File: src/rtl/dff_cfg_pkg.sv
// Shared types for the configurable flip-flop and its passive configuration identifier.
package dff_cfg_pkg;

    localparam int unsigned CFG_W = 3;

    // Field order fixes the code: bit2 async reset, bit1 negedge clock, bit0 active-low reset.
    typedef struct packed {
        logic async_rst;
        logic neg_edge;
        logic rst_low;
    } cfg_t;

    typedef enum logic [CFG_W-1:0] {
        CFG_POS_SYNC_HIGH  = 3'd0,
        CFG_POS_SYNC_LOW   = 3'd1,
        CFG_NEG_SYNC_HIGH  = 3'd2,
        CFG_NEG_SYNC_LOW   = 3'd3,
        CFG_POS_ASYNC_HIGH = 3'd4,
        CFG_POS_ASYNC_LOW  = 3'd5,
        CFG_NEG_ASYNC_HIGH = 3'd6,
        CFG_NEG_ASYNC_LOW  = 3'd7
    } cfg_code_e;

    typedef enum logic [1:0] {
        ST_IDLE,
        ST_OBSERVE,
        ST_DECIDE,
        ST_DONE
    } state_t;

endpackage

File: src/rtl/dff_cfg_evidence.sv
// Probe sample pipeline, event decode and saturating evidence counters.
module dff_cfg_evidence
    import dff_cfg_pkg::*;
#(
    parameter int unsigned CNT_W = 8
) (
    input  logic             clk,
    input  logic             rst,
    input  logic             clear,
    input  logic             observe,
    input  logic             probe_clk,
    input  logic             probe_rst,
    input  logic             probe_d,
    input  logic             probe_q,
    output logic [CNT_W-1:0] pos_hits,
    output logic [CNT_W-1:0] neg_hits,
    output logic [CNT_W-1:0] hold_hi,
    output logic [CNT_W-1:0] hold_lo,
    output logic [CNT_W-1:0] async_hits
);

    logic s_clk, s_rst, s_d, s_q;
    logic p_clk, p_rst, p_d, p_q;
    logic s_obs, p_obs;
    logic pe, ne, qchg, armed, count_en;
    logic pos_ev, neg_ev, hold_hi_ev, hold_lo_ev, async_ev;

    // Each sample carries a tag saying whether it was taken inside the window.
    always_ff @(posedge clk) begin
        if (rst) begin
            {s_clk, s_rst, s_d, s_q} <= 4'b0000;
            {p_clk, p_rst, p_d, p_q} <= 4'b0000;
            s_obs <= 1'b0;
            p_obs <= 1'b0;
        end else begin
            {s_clk, s_rst, s_d, s_q} <= {probe_clk, probe_rst, probe_d, probe_q};
            {p_clk, p_rst, p_d, p_q} <= {s_clk, s_rst, s_d, s_q};
            s_obs <= observe;
            p_obs <= s_obs;
        end
    end

    always_comb begin
        pe         = s_clk & ~p_clk;
        ne         = ~s_clk & p_clk;
        qchg       = s_q ^ p_q;
        armed      = p_d ^ p_q;
        count_en   = observe & s_obs & p_obs;
        pos_ev     = pe & armed & (s_q == p_d);
        neg_ev     = ne & armed & (s_q == p_d);
        hold_hi_ev = (pe | ne) & armed & ~s_q & p_rst;
        hold_lo_ev = (pe | ne) & armed & ~s_q & ~p_rst;
        // A drop coinciding with a clock edge is clock evidence, never async evidence.
        async_ev   = qchg & ~s_q & ~pe & ~ne;
    end

    always_ff @(posedge clk) begin
        if (rst || clear) begin
            pos_hits   <= '0;
            neg_hits   <= '0;
            hold_hi    <= '0;
            hold_lo    <= '0;
            async_hits <= '0;
        end else if (count_en) begin
            if (pos_ev && (pos_hits != '1))       pos_hits   <= pos_hits + CNT_W'(1);
            if (neg_ev && (neg_hits != '1))       neg_hits   <= neg_hits + CNT_W'(1);
            if (hold_hi_ev && (hold_hi != '1))    hold_hi    <= hold_hi + CNT_W'(1);
            if (hold_lo_ev && (hold_lo != '1))    hold_lo    <= hold_lo + CNT_W'(1);
            if (async_ev && (async_hits != '1))   async_hits <= async_hits + CNT_W'(1);
        end
    end

endmodule

File: src/rtl/dff_cfg_identifier.sv
// Passively observes a flip-flop's pins for one window and decodes its 3-bit configuration.
module dff_cfg_identifier
    import dff_cfg_pkg::*;
#(
    parameter int unsigned WINDOW = 256,
    parameter int unsigned CNT_W  = 8
) (
    input  logic clk,
    input  logic rst,
    input  logic start,
    input  logic probe_clk,
    input  logic probe_rst,
    input  logic probe_d,
    input  logic probe_q,
    output logic busy,
    output logic done,
    output logic cfg_valid,
    output cfg_t cfg
);

    localparam int unsigned WIN_W = $clog2(WINDOW);
    // OBSERVE spans WINDOW-1 cycles; DECIDE is the last busy cycle of the window.
    localparam logic [WIN_W-1:0] OBS_LAST = WIN_W'(WINDOW - 2);

    state_t           state, state_next;
    logic [WIN_W-1:0] win_cnt, win_next;
    logic             busy_next, done_next, valid_next;
    cfg_t             cfg_next, decision;
    logic             decision_valid, accept, observing;
    logic [CNT_W-1:0] pos_hits, neg_hits, hold_hi, hold_lo, async_hits;

    dff_cfg_evidence #(.CNT_W(CNT_W)) u_evidence (
        .clk        (clk),
        .rst        (rst),
        .clear      (accept),
        .observe    (observing),
        .probe_clk  (probe_clk),
        .probe_rst  (probe_rst),
        .probe_d    (probe_d),
        .probe_q    (probe_q),
        .pos_hits   (pos_hits),
        .neg_hits   (neg_hits),
        .hold_hi    (hold_hi),
        .hold_lo    (hold_lo),
        .async_hits (async_hits)
    );

    always_comb begin
        decision           = '0;
        decision.neg_edge  = neg_hits > pos_hits;
        decision.rst_low   = hold_lo > hold_hi;
        decision.async_rst = async_hits != '0;
        decision_valid     = (pos_hits != neg_hits) && (hold_hi != hold_lo);
    end

    assign observing = (state == ST_OBSERVE);

    always_comb begin
        state_next = state;
        win_next   = win_cnt;
        busy_next  = busy;
        done_next  = 1'b0;
        valid_next = cfg_valid;
        cfg_next   = cfg;
        accept     = 1'b0;
        case (state)
            ST_IDLE, ST_DONE: begin
                if (start) begin
                    accept     = 1'b1;
                    state_next = ST_OBSERVE;
                    win_next   = '0;
                    busy_next  = 1'b1;
                    valid_next = 1'b0;
                end
            end
            ST_OBSERVE: begin
                if (win_cnt == OBS_LAST) state_next = ST_DECIDE;
                else                     win_next   = win_cnt + WIN_W'(1);
            end
            ST_DECIDE: begin
                state_next = ST_DONE;
                busy_next  = 1'b0;
                done_next  = 1'b1;
                cfg_next   = decision;
                valid_next = decision_valid;
            end
            default: state_next = ST_IDLE;
        endcase
    end

    always_ff @(posedge clk) begin
        if (rst) begin
            state     <= ST_IDLE;
            win_cnt   <= '0;
            busy      <= 1'b0;
            done      <= 1'b0;
            cfg_valid <= 1'b0;
            cfg       <= '0;
        end else begin
            state     <= state_next;
            win_cnt   <= win_next;
            busy      <= busy_next;
            done      <= done_next;
            cfg_valid <= valid_next;
            cfg       <= cfg_next;
        end
    end

endmodule

File: config.mk
export PLATFORM = asap7
export DESIGN_NAME = dff_cfg_identifier
export DESIGN_NICKNAME = d
export VERILOG_FILES = /design/src/rtl/dff_cfg_pkg.sv /design/src/rtl/dff_cfg_evidence.sv /design/src/rtl/dff_cfg_identifier.sv
export SDC_FILE = /design/constraint.sdc
export NUM_CORES = 1
export LEC_CHECK = 0
export ABC_AREA = 0
export BUFFER_PORTS_ARGS = -buffer_cell BUFx2_ASAP7_75t_R
export CAP_MARGIN = 20
export CORE_MARGIN = 1
export CORE_UTILIZATION = 30
export CORNER = BC
export DETAILED_ROUTE_END_ITERATION = 8
export SLEW_MARGIN = 15
export SYNTH_ARGS = -nofsm -noshare
export SYNTH_HDL_FRONTEND = slang
export SYNTH_SLANG_ARGS = --single-unit
File: constraint.sdc
# times in ps, capacitances in fF
create_clock -name clk -period 270 [get_ports clk]
set_clock_uncertainty 10 [all_clocks]
set_input_delay 27 -clock clk [delete_from_list [all_inputs] [get_ports clk]]
set_output_delay 27 -clock clk [all_outputs]
set_load 5 [all_outputs]
==> metrics.txt, run 1 <==
worst path required time 299 ps; Post-Route WL 809 um; post-route cell area 57.3 um^2; row count 47; I/O pin cnt 13; hold path cells 3; Starting Density 0.307; Layout area overhead 14.5%; # setup viols final 0; Worst-path clk slew 19 ps; Max H-tree Level 3; Core Region 163 um^2; GRT overflow 0; maximum clock path buffer count 2; final hold slack 3.60 ps; residual DRC count 0; Syn Std Cell Area 50.0 um^2; ANT cells 0; outcome completed; CTS tree built; Clock Latency Late Sink 48 ps; CP Launch Type flip-flop; via-per-instance ratio 6.17; First DRT Iteration DRCs 61; Worst-Margin Slew 63.7 ps; CP arrival 268 ps; chip width 14.9 um; max-slew violations 0; internal cell power 711 uW; routability cong. 0.518; largest net degree at the start of global routing 19; count of cell types in the netlist 34; WL/cell 1.59 um; cells along the critical path INVx5 > OR5x1 > OR4x1 > BUFx3 > OR3x1 > XNOR2x2 > AND2x2; Post-Syn Nets 390; CP bufs+invs 2; Root Driver BUFx4; Critical Path End Type flip-flop; GR Layer Usage M2 0.105; clk sinks 66; most frequent cells in the layout DFFHQNx1, INVx1, XNOR2x2, AND2x2, BUFx2; Total Power 917 uW; DRT Pass-1 Iters 2; area of placed instances 53.0 um^2; Tmin final 239 ps; Seq/Total Area, Yosys 0.385; M3 track demand over resource 0.0880; post-CTS sizing 0; TritonCTS Buffers 9; # fillers 727; Worst Reg2Reg Path Length in Cells 7; busiest layer in global routing M2; Die ar. 222 um^2; most common cell after layout, fill and taps aside DFFHQNx1; Synth Flop Type DFFHQNx1; final design utilization 0.351; max incr delay on CP 50 ps; RSZ-0062 raised after global routing false; global-route wire length before repair 1.35 mm; layout cell share with drive strength beyond 1 0.340; Avg Inst Size Synth 0.131 um^2; Port Buffers 12; crit path max fanout 6; Via Count 3141; Post-Synthesis Cells 383; Tot GR Track Use 0.0467; Critical-path top delay cell DFFHQNx1; CP delay by family, top simple AND/OR/NAND/NOR gates; Logic pwr share 0.076; final net count 417; Post-synth ARST share 0; Fmax 4190 MHz; flops & latches, synth 66; crit path kind reg2reg; vias in the first global route 2985; power per cell area 16000 mW/mm^2; max_cap viols 0; Die Y 14.9 um; worst hold path class in2reg; Seq pwr share 0.418; DPL Wire Length 605 um; ANT nets after route 0; relative slew slack 0.801; grt M4 use 0.0223; setup_tns 0 ps; P_sw 206 uW; Lkg Pwr 0.0367 uW; Hold Fails Final Rpt 0; clock network fraction of total power 0.506; Net Sw Frac 0.225; Levels on crit path 7; yosys warns 1; worst vdd rail ir drop 5.48 mV; Final period util 0.884
synthesized netlist by cell type, types with 2 or more instances:
master | instances | area, um^2
AND5x1 | 4 | 0.467
OR5x1 | 7 | 0.816
OA211x2 | 9 | 1.05
NOR2x1 | 24 | 2.10
OAI21x1 | 8 | 0.933
OR2x2 | 6 | 0.525
DFFHQNx1 | 66 | 19.2
AO32x1 | 2 | 0.233
AND4x1 | 8 | 0.816
AOI22x1 | 3 | 0.437
AOI211x1 | 2 | 0.350
AND3x1 | 23 | 2.01
NAND2x1 | 17 | 1.49
AOI21x1 | 10 | 1.17
INVx1 | 53 | 2.32
OR3x1 | 14 | 1.22
NOR3x1 | 5 | 0.802
XNOR2x2 | 28 | 4.49
XOR2x2 | 6 | 0.962
AO221x1 | 2 | 0.292
OA21x2 | 9 | 0.919
AO21x1 | 13 | 1.14
AND2x4 | 2 | 0.292
MAJx2 | 3 | 0.394
BUFx2 | 14 | 1.02
OR4x1 | 11 | 1.12
AND2x2 | 27 | 2.36
metrics by stage:
| stage | setup WS [ps] | std cells |
|---|---|---|
| 6_report | 31.2 | 509 |
| 5_1_grt | 25.1 | 509 |
| 4_1_cts | 32.6 | 506 |
| 3_5_place_dp | 31.1 | 480 |
| 3_3_place_gp | 32.3 | 480 |
| 2_1_floorplan | 25.0 | 383 |
per-layer routing:
metal / wire length (um) / vias to the layer above / part of all wire
M1: - / 1340 / -
M2: 359 / 1708 / 0.44
M3: 389 / 80 / 0.48
M4: 44 / 13 / 0.054
M5: 14 / 0 / 0.017
M6: 0 / 0 / 0
M7: 0 / - / 0
timing repair:
| item | in CTS | in global routing |
|---|---|---|
| hold endpoints to repair | 14 | 3 |
| setup buffers | 0 | 0 |
| hold buffers | 10 | 3 |
power groups by stage:
stage	registers (uW)	clock network (uW)	logic (uW)
floorplan	395	0	60.3
global placement	397	0	66.2
detailed placement	397	0	66.5
CTS	384	470	69.7
global route	384	481	73.9
finish	384	464	70.0
cell families after synthesis:
group                    after synthesis  share of synthesized area
AO/OA/AOI/OAI                         61                      0.141
XOR/XNOR                              35                      0.113
adder cells (fa/ha/maj)                3                    0.00787
buffers and inverters                 70                     0.0735
flip-flops                            66                      0.385
AND/OR/NAND/NOR                      148                      0.280
sequential cells by signal (all words and copies together), names as in the netlist, 2 cells and up:
| register | count |
|---|---|
| u_evidence.pos_hits | 8 |
| u_evidence.hold_hi | 8 |
| cfg | 3 |
| u_evidence.async_hits | 8 |
| u_evidence.hold_lo | 8 |
| state | 2 |
| u_evidence.neg_hits | 8 |
| win_cnt | 8 |
worst min-delay path, stage by stage:
cell and delay, ps:
BUFx2 10, BUFx2 27, AOI21x1 10
path summary, 6_finish.rpt:
check                       startpoint                            endpoint  slack, ps
min reg2reg  u_evidence.s_d$_SDFF_PP0_           u_evidence.p_d$_SDFF_PP0_         23
min                                rst             win_cnt[5]$_SDFFE_PP0P_          4
max              state[1]$_SDFFE_PP0P_  u_evidence.hold_lo[6]$_SDFFE_PP0P_         31
max reg2reg      state[1]$_SDFFE_PP0P_  u_evidence.hold_lo[6]$_SDFFE_PP0P_         31
layout make-up:
| cell class | count | area, um^2 | share of cell area |
|---|---|---|---|
| Clock buffer | 14 | 2.90 | 0.0507 |
| Clock inverter | 2 | 0.437 | 0.00764 |
| Inverter | 54 | 2.42 | 0.0423 |
| Multi-Input combinational cell | 247 | 27.1 | 0.473 |
| Sequential cell | 66 | 19.2 | 0.336 |
| Tap cell | 94 | 2.74 | 0.0479 |
| Timing Repair Buffer | 32 | 2.43 | 0.0425 |
Power figures use the tool's default switching activity.
==> inputs of run 2 (changes only) <==
--- a/config.mk
+++ b/config.mk
@@ -9,9 +9,10 @@
 export BUFFER_PORTS_ARGS = -buffer_cell BUFx2_ASAP7_75t_R
 export CAP_MARGIN = 20
 export CORE_MARGIN = 1
-export CORE_UTILIZATION = 30
+export CORE_UTILIZATION = 50
 export CORNER = BC
 export DETAILED_ROUTE_END_ITERATION = 8
+export PLACE_DENSITY = 0.69
 export SLEW_MARGIN = 15
 export SYNTH_ARGS = -nofsm -noshare
 export SYNTH_HDL_FRONTEND = slang
==> constraint.sdc (replaced) <==
# times in ps, capacitances in fF
create_clock -name clk -period 261 [get_ports clk]
set_clock_uncertainty 10 [all_clocks]
set_input_delay 26.1 -clock clk [delete_from_list [all_inputs] [get_ports clk]]
set_output_delay 26.1 -clock clk [all_outputs]
set_load 5 [all_outputs]
==> metrics.txt, run 2 (same netlist as run 1, synthesis figures left out) <==
global-route wire length before repair 1.33 mm (was 1.35 mm); cells along the critical path INVx5 > OR5x1 > OR4x1 > OR5x1 > XNOR2x1 > AND2x4 (was INVx5 > OR5x1 > OR4x1 > BUFx3 > OR3x1 > XNOR2x2 > AND2x2); most common cell after layout, fill and taps aside DFFHQNx1 (unchanged); # fillers 501 (was 727); clk sinks 66 (unchanged); Lkg Pwr 0.0355 uW (was 0.0367 uW); post-route cell area 55.1 um^2 (was 57.3 um^2); Die Y 12 um (was 14.9 um); Final period util 0.906 (was 0.884); Tot GR Track Use 0.0697 (was 0.0467); Die ar. 144 um^2 (was 222 um^2); I/O pin cnt 13 (unchanged); worst path required time 290 ps (was 299 ps); Via Count 3203 (was 3141); RSZ-0062 raised after global routing false (unchanged); CP Launch Type flip-flop (unchanged); relative slew slack 0.796 (was 0.801); WL/cell 1.59 um (about the same); vias in the first global route 3011 (was 2985); # setup viols final 0 (unchanged); max incr delay on CP 51 ps (was 50 ps); Total Power 707 uW (was 917 uW); Max H-tree Level 3 (unchanged); Hold Fails Final Rpt 0 (unchanged); CP bufs+invs 1 (was 2); area of placed instances 52.9 um^2 (was 53.0 um^2); multi-input logic area 27.1 um^2 (unchanged); worst hold path class in2reg (unchanged); DRT Pass-1 Iters 4 (was 2); maximum clock path buffer count 2 (unchanged); CP delay by family, top simple AND/OR/NAND/NOR gates (unchanged); final net count 421 (was 417); via-per-instance ratio 6.54 (was 6.17); Clock Latency Late Sink 46 ps (was 48 ps); routability cong. 0.514 (was 0.518); row count 36 (was 47); power per cell area 12900 mW/mm^2 (was 16000 mW/mm^2); Critical Path End Type flip-flop (unchanged); Tmin final 236 ps (was 239 ps); setup_tns 0 ps (unchanged); Port Buffers 12 (unchanged); CTS tree built (unchanged); max-slew violations 0 (unchanged); Core Region 96.6 um^2 (was 163 um^2); worst vdd rail ir drop 5.20 mV (was 5.48 mV); most frequent cells in the layout DFFHQNx1, INVx1, BUFx2, XNOR2x2, AND2x2 (was DFFHQNx1, INVx1, XNOR2x2, AND2x2, BUFx2); ANT cells 0 (unchanged); reg-to-reg slack, setup 25 ps (was 31 ps); chip width 12 um (was 14.9 um); Post-Route WL 779 um (was 809 um); Fmax 4230 MHz (was 4190 MHz); Worst-Margin Slew 65.1 ps (was 63.7 ps); TritonCTS Buffers 9 (unchanged); layout cell share with drive strength beyond 1 0.344 (was 0.340); residual DRC count 0 (unchanged); final design utilization 0.570 (was 0.351); Top cell by count, worst path OR5x1; ANT nets after route 0 (unchanged); outcome completed (unchanged); largest net degree at the start of global routing 22 (was 19); pre-CTS setup slack 22.4 ps (was 31.1 ps); setup ws final 24.6 ps (was 31.2 ps); CP arrival 265 ps (was 268 ps); Root Driver BUFx2 (was BUFx4); crit path kind reg2reg (unchanged); max_cap viols 0 (unchanged); GRT overflow 0 (unchanged); DPL Wire Length 574 um (was 605 um); Layout area overhead 10.1% (was 14.5%); Worst-path clk slew 23 ps (was 19 ps); Starting Density 0.518 (was 0.307); Critical-path top delay cell DFFHQNx1 (unchanged); Storage cell area 19.2 um^2 (unchanged); crit path max fanout 6 (unchanged); First DRT Iteration DRCs 60 (was 61)
run 2: layer usage:
metal / routed length, um / share of wire / up-vias / GRT usage
M7: 0 / 0 / - / 0
M6: 0 / 0 / 0 / 0
M5: 13 / 0.017 / 0 / 0.0143
M4: 46 / 0.059 / 15 / 0.0296
M3: 381 / 0.49 / 111 / 0.138
M2: 338 / 0.43 / 1730 / 0.158
M1: - / - / 1347 / -
run 2: layout make-up:
type,instances,share of cell area
multi-input combinational,247,0.492
sequential,66,0.350
timing repair buffer,36,0.0511
inverter,54,0.0440
tap,72,0.0381
clock buffer,14,0.0238
clock inverter,1,0.00132
run 2: worst register-to-register path, stage by stage (launching register included):
cell and delay [ps]:
DFFHQNx1 51, INVx5 9, OR5x1 46, OR4x1 42, OR5x1 44, XNOR2x1 13
AND2x4 15
run 2: timing repair:
item,4_1_cts,5_1_grt
resized for setup,0,0
hold endpoints to repair,14,1
hold buffers,10,1
setup buffers,0,0
run 2: stage by stage:
step	cells	hold slack (ps)
after floorplan	383	18.3
after global placement	464	23.2
after detailed placement	464	23.1
after CTS	489	1.95
after global routing	490	0.450
final	490	4.42
run 2: final timing paths:
path	startpoint	cells after the start	endpoint
hold / removal	probe_clk	4	u_evidence.s_clk$_SDFF_PP0_
setup reg to reg	state[1]$_SDFFE_PP0P_	6	u_evidence.hold_hi[4]$_SDFFE_PP0P_
hold reg to reg	u_evidence.s_d$_SDFF_PP0_	1	u_evidence.p_d$_SDFF_PP0_
setup / recovery	state[1]$_SDFFE_PP0P_	6	u_evidence.hold_hi[4]$_SDFFE_PP0P_
run 2: where the power goes:
group / switching [uW] / internal [uW] / leakage (uW)
combinational: 44.4 / 29.1 / 0.0237
clock: 133 / 106 / 0.000973
sequential: 6.90 / 388 / 0.0108
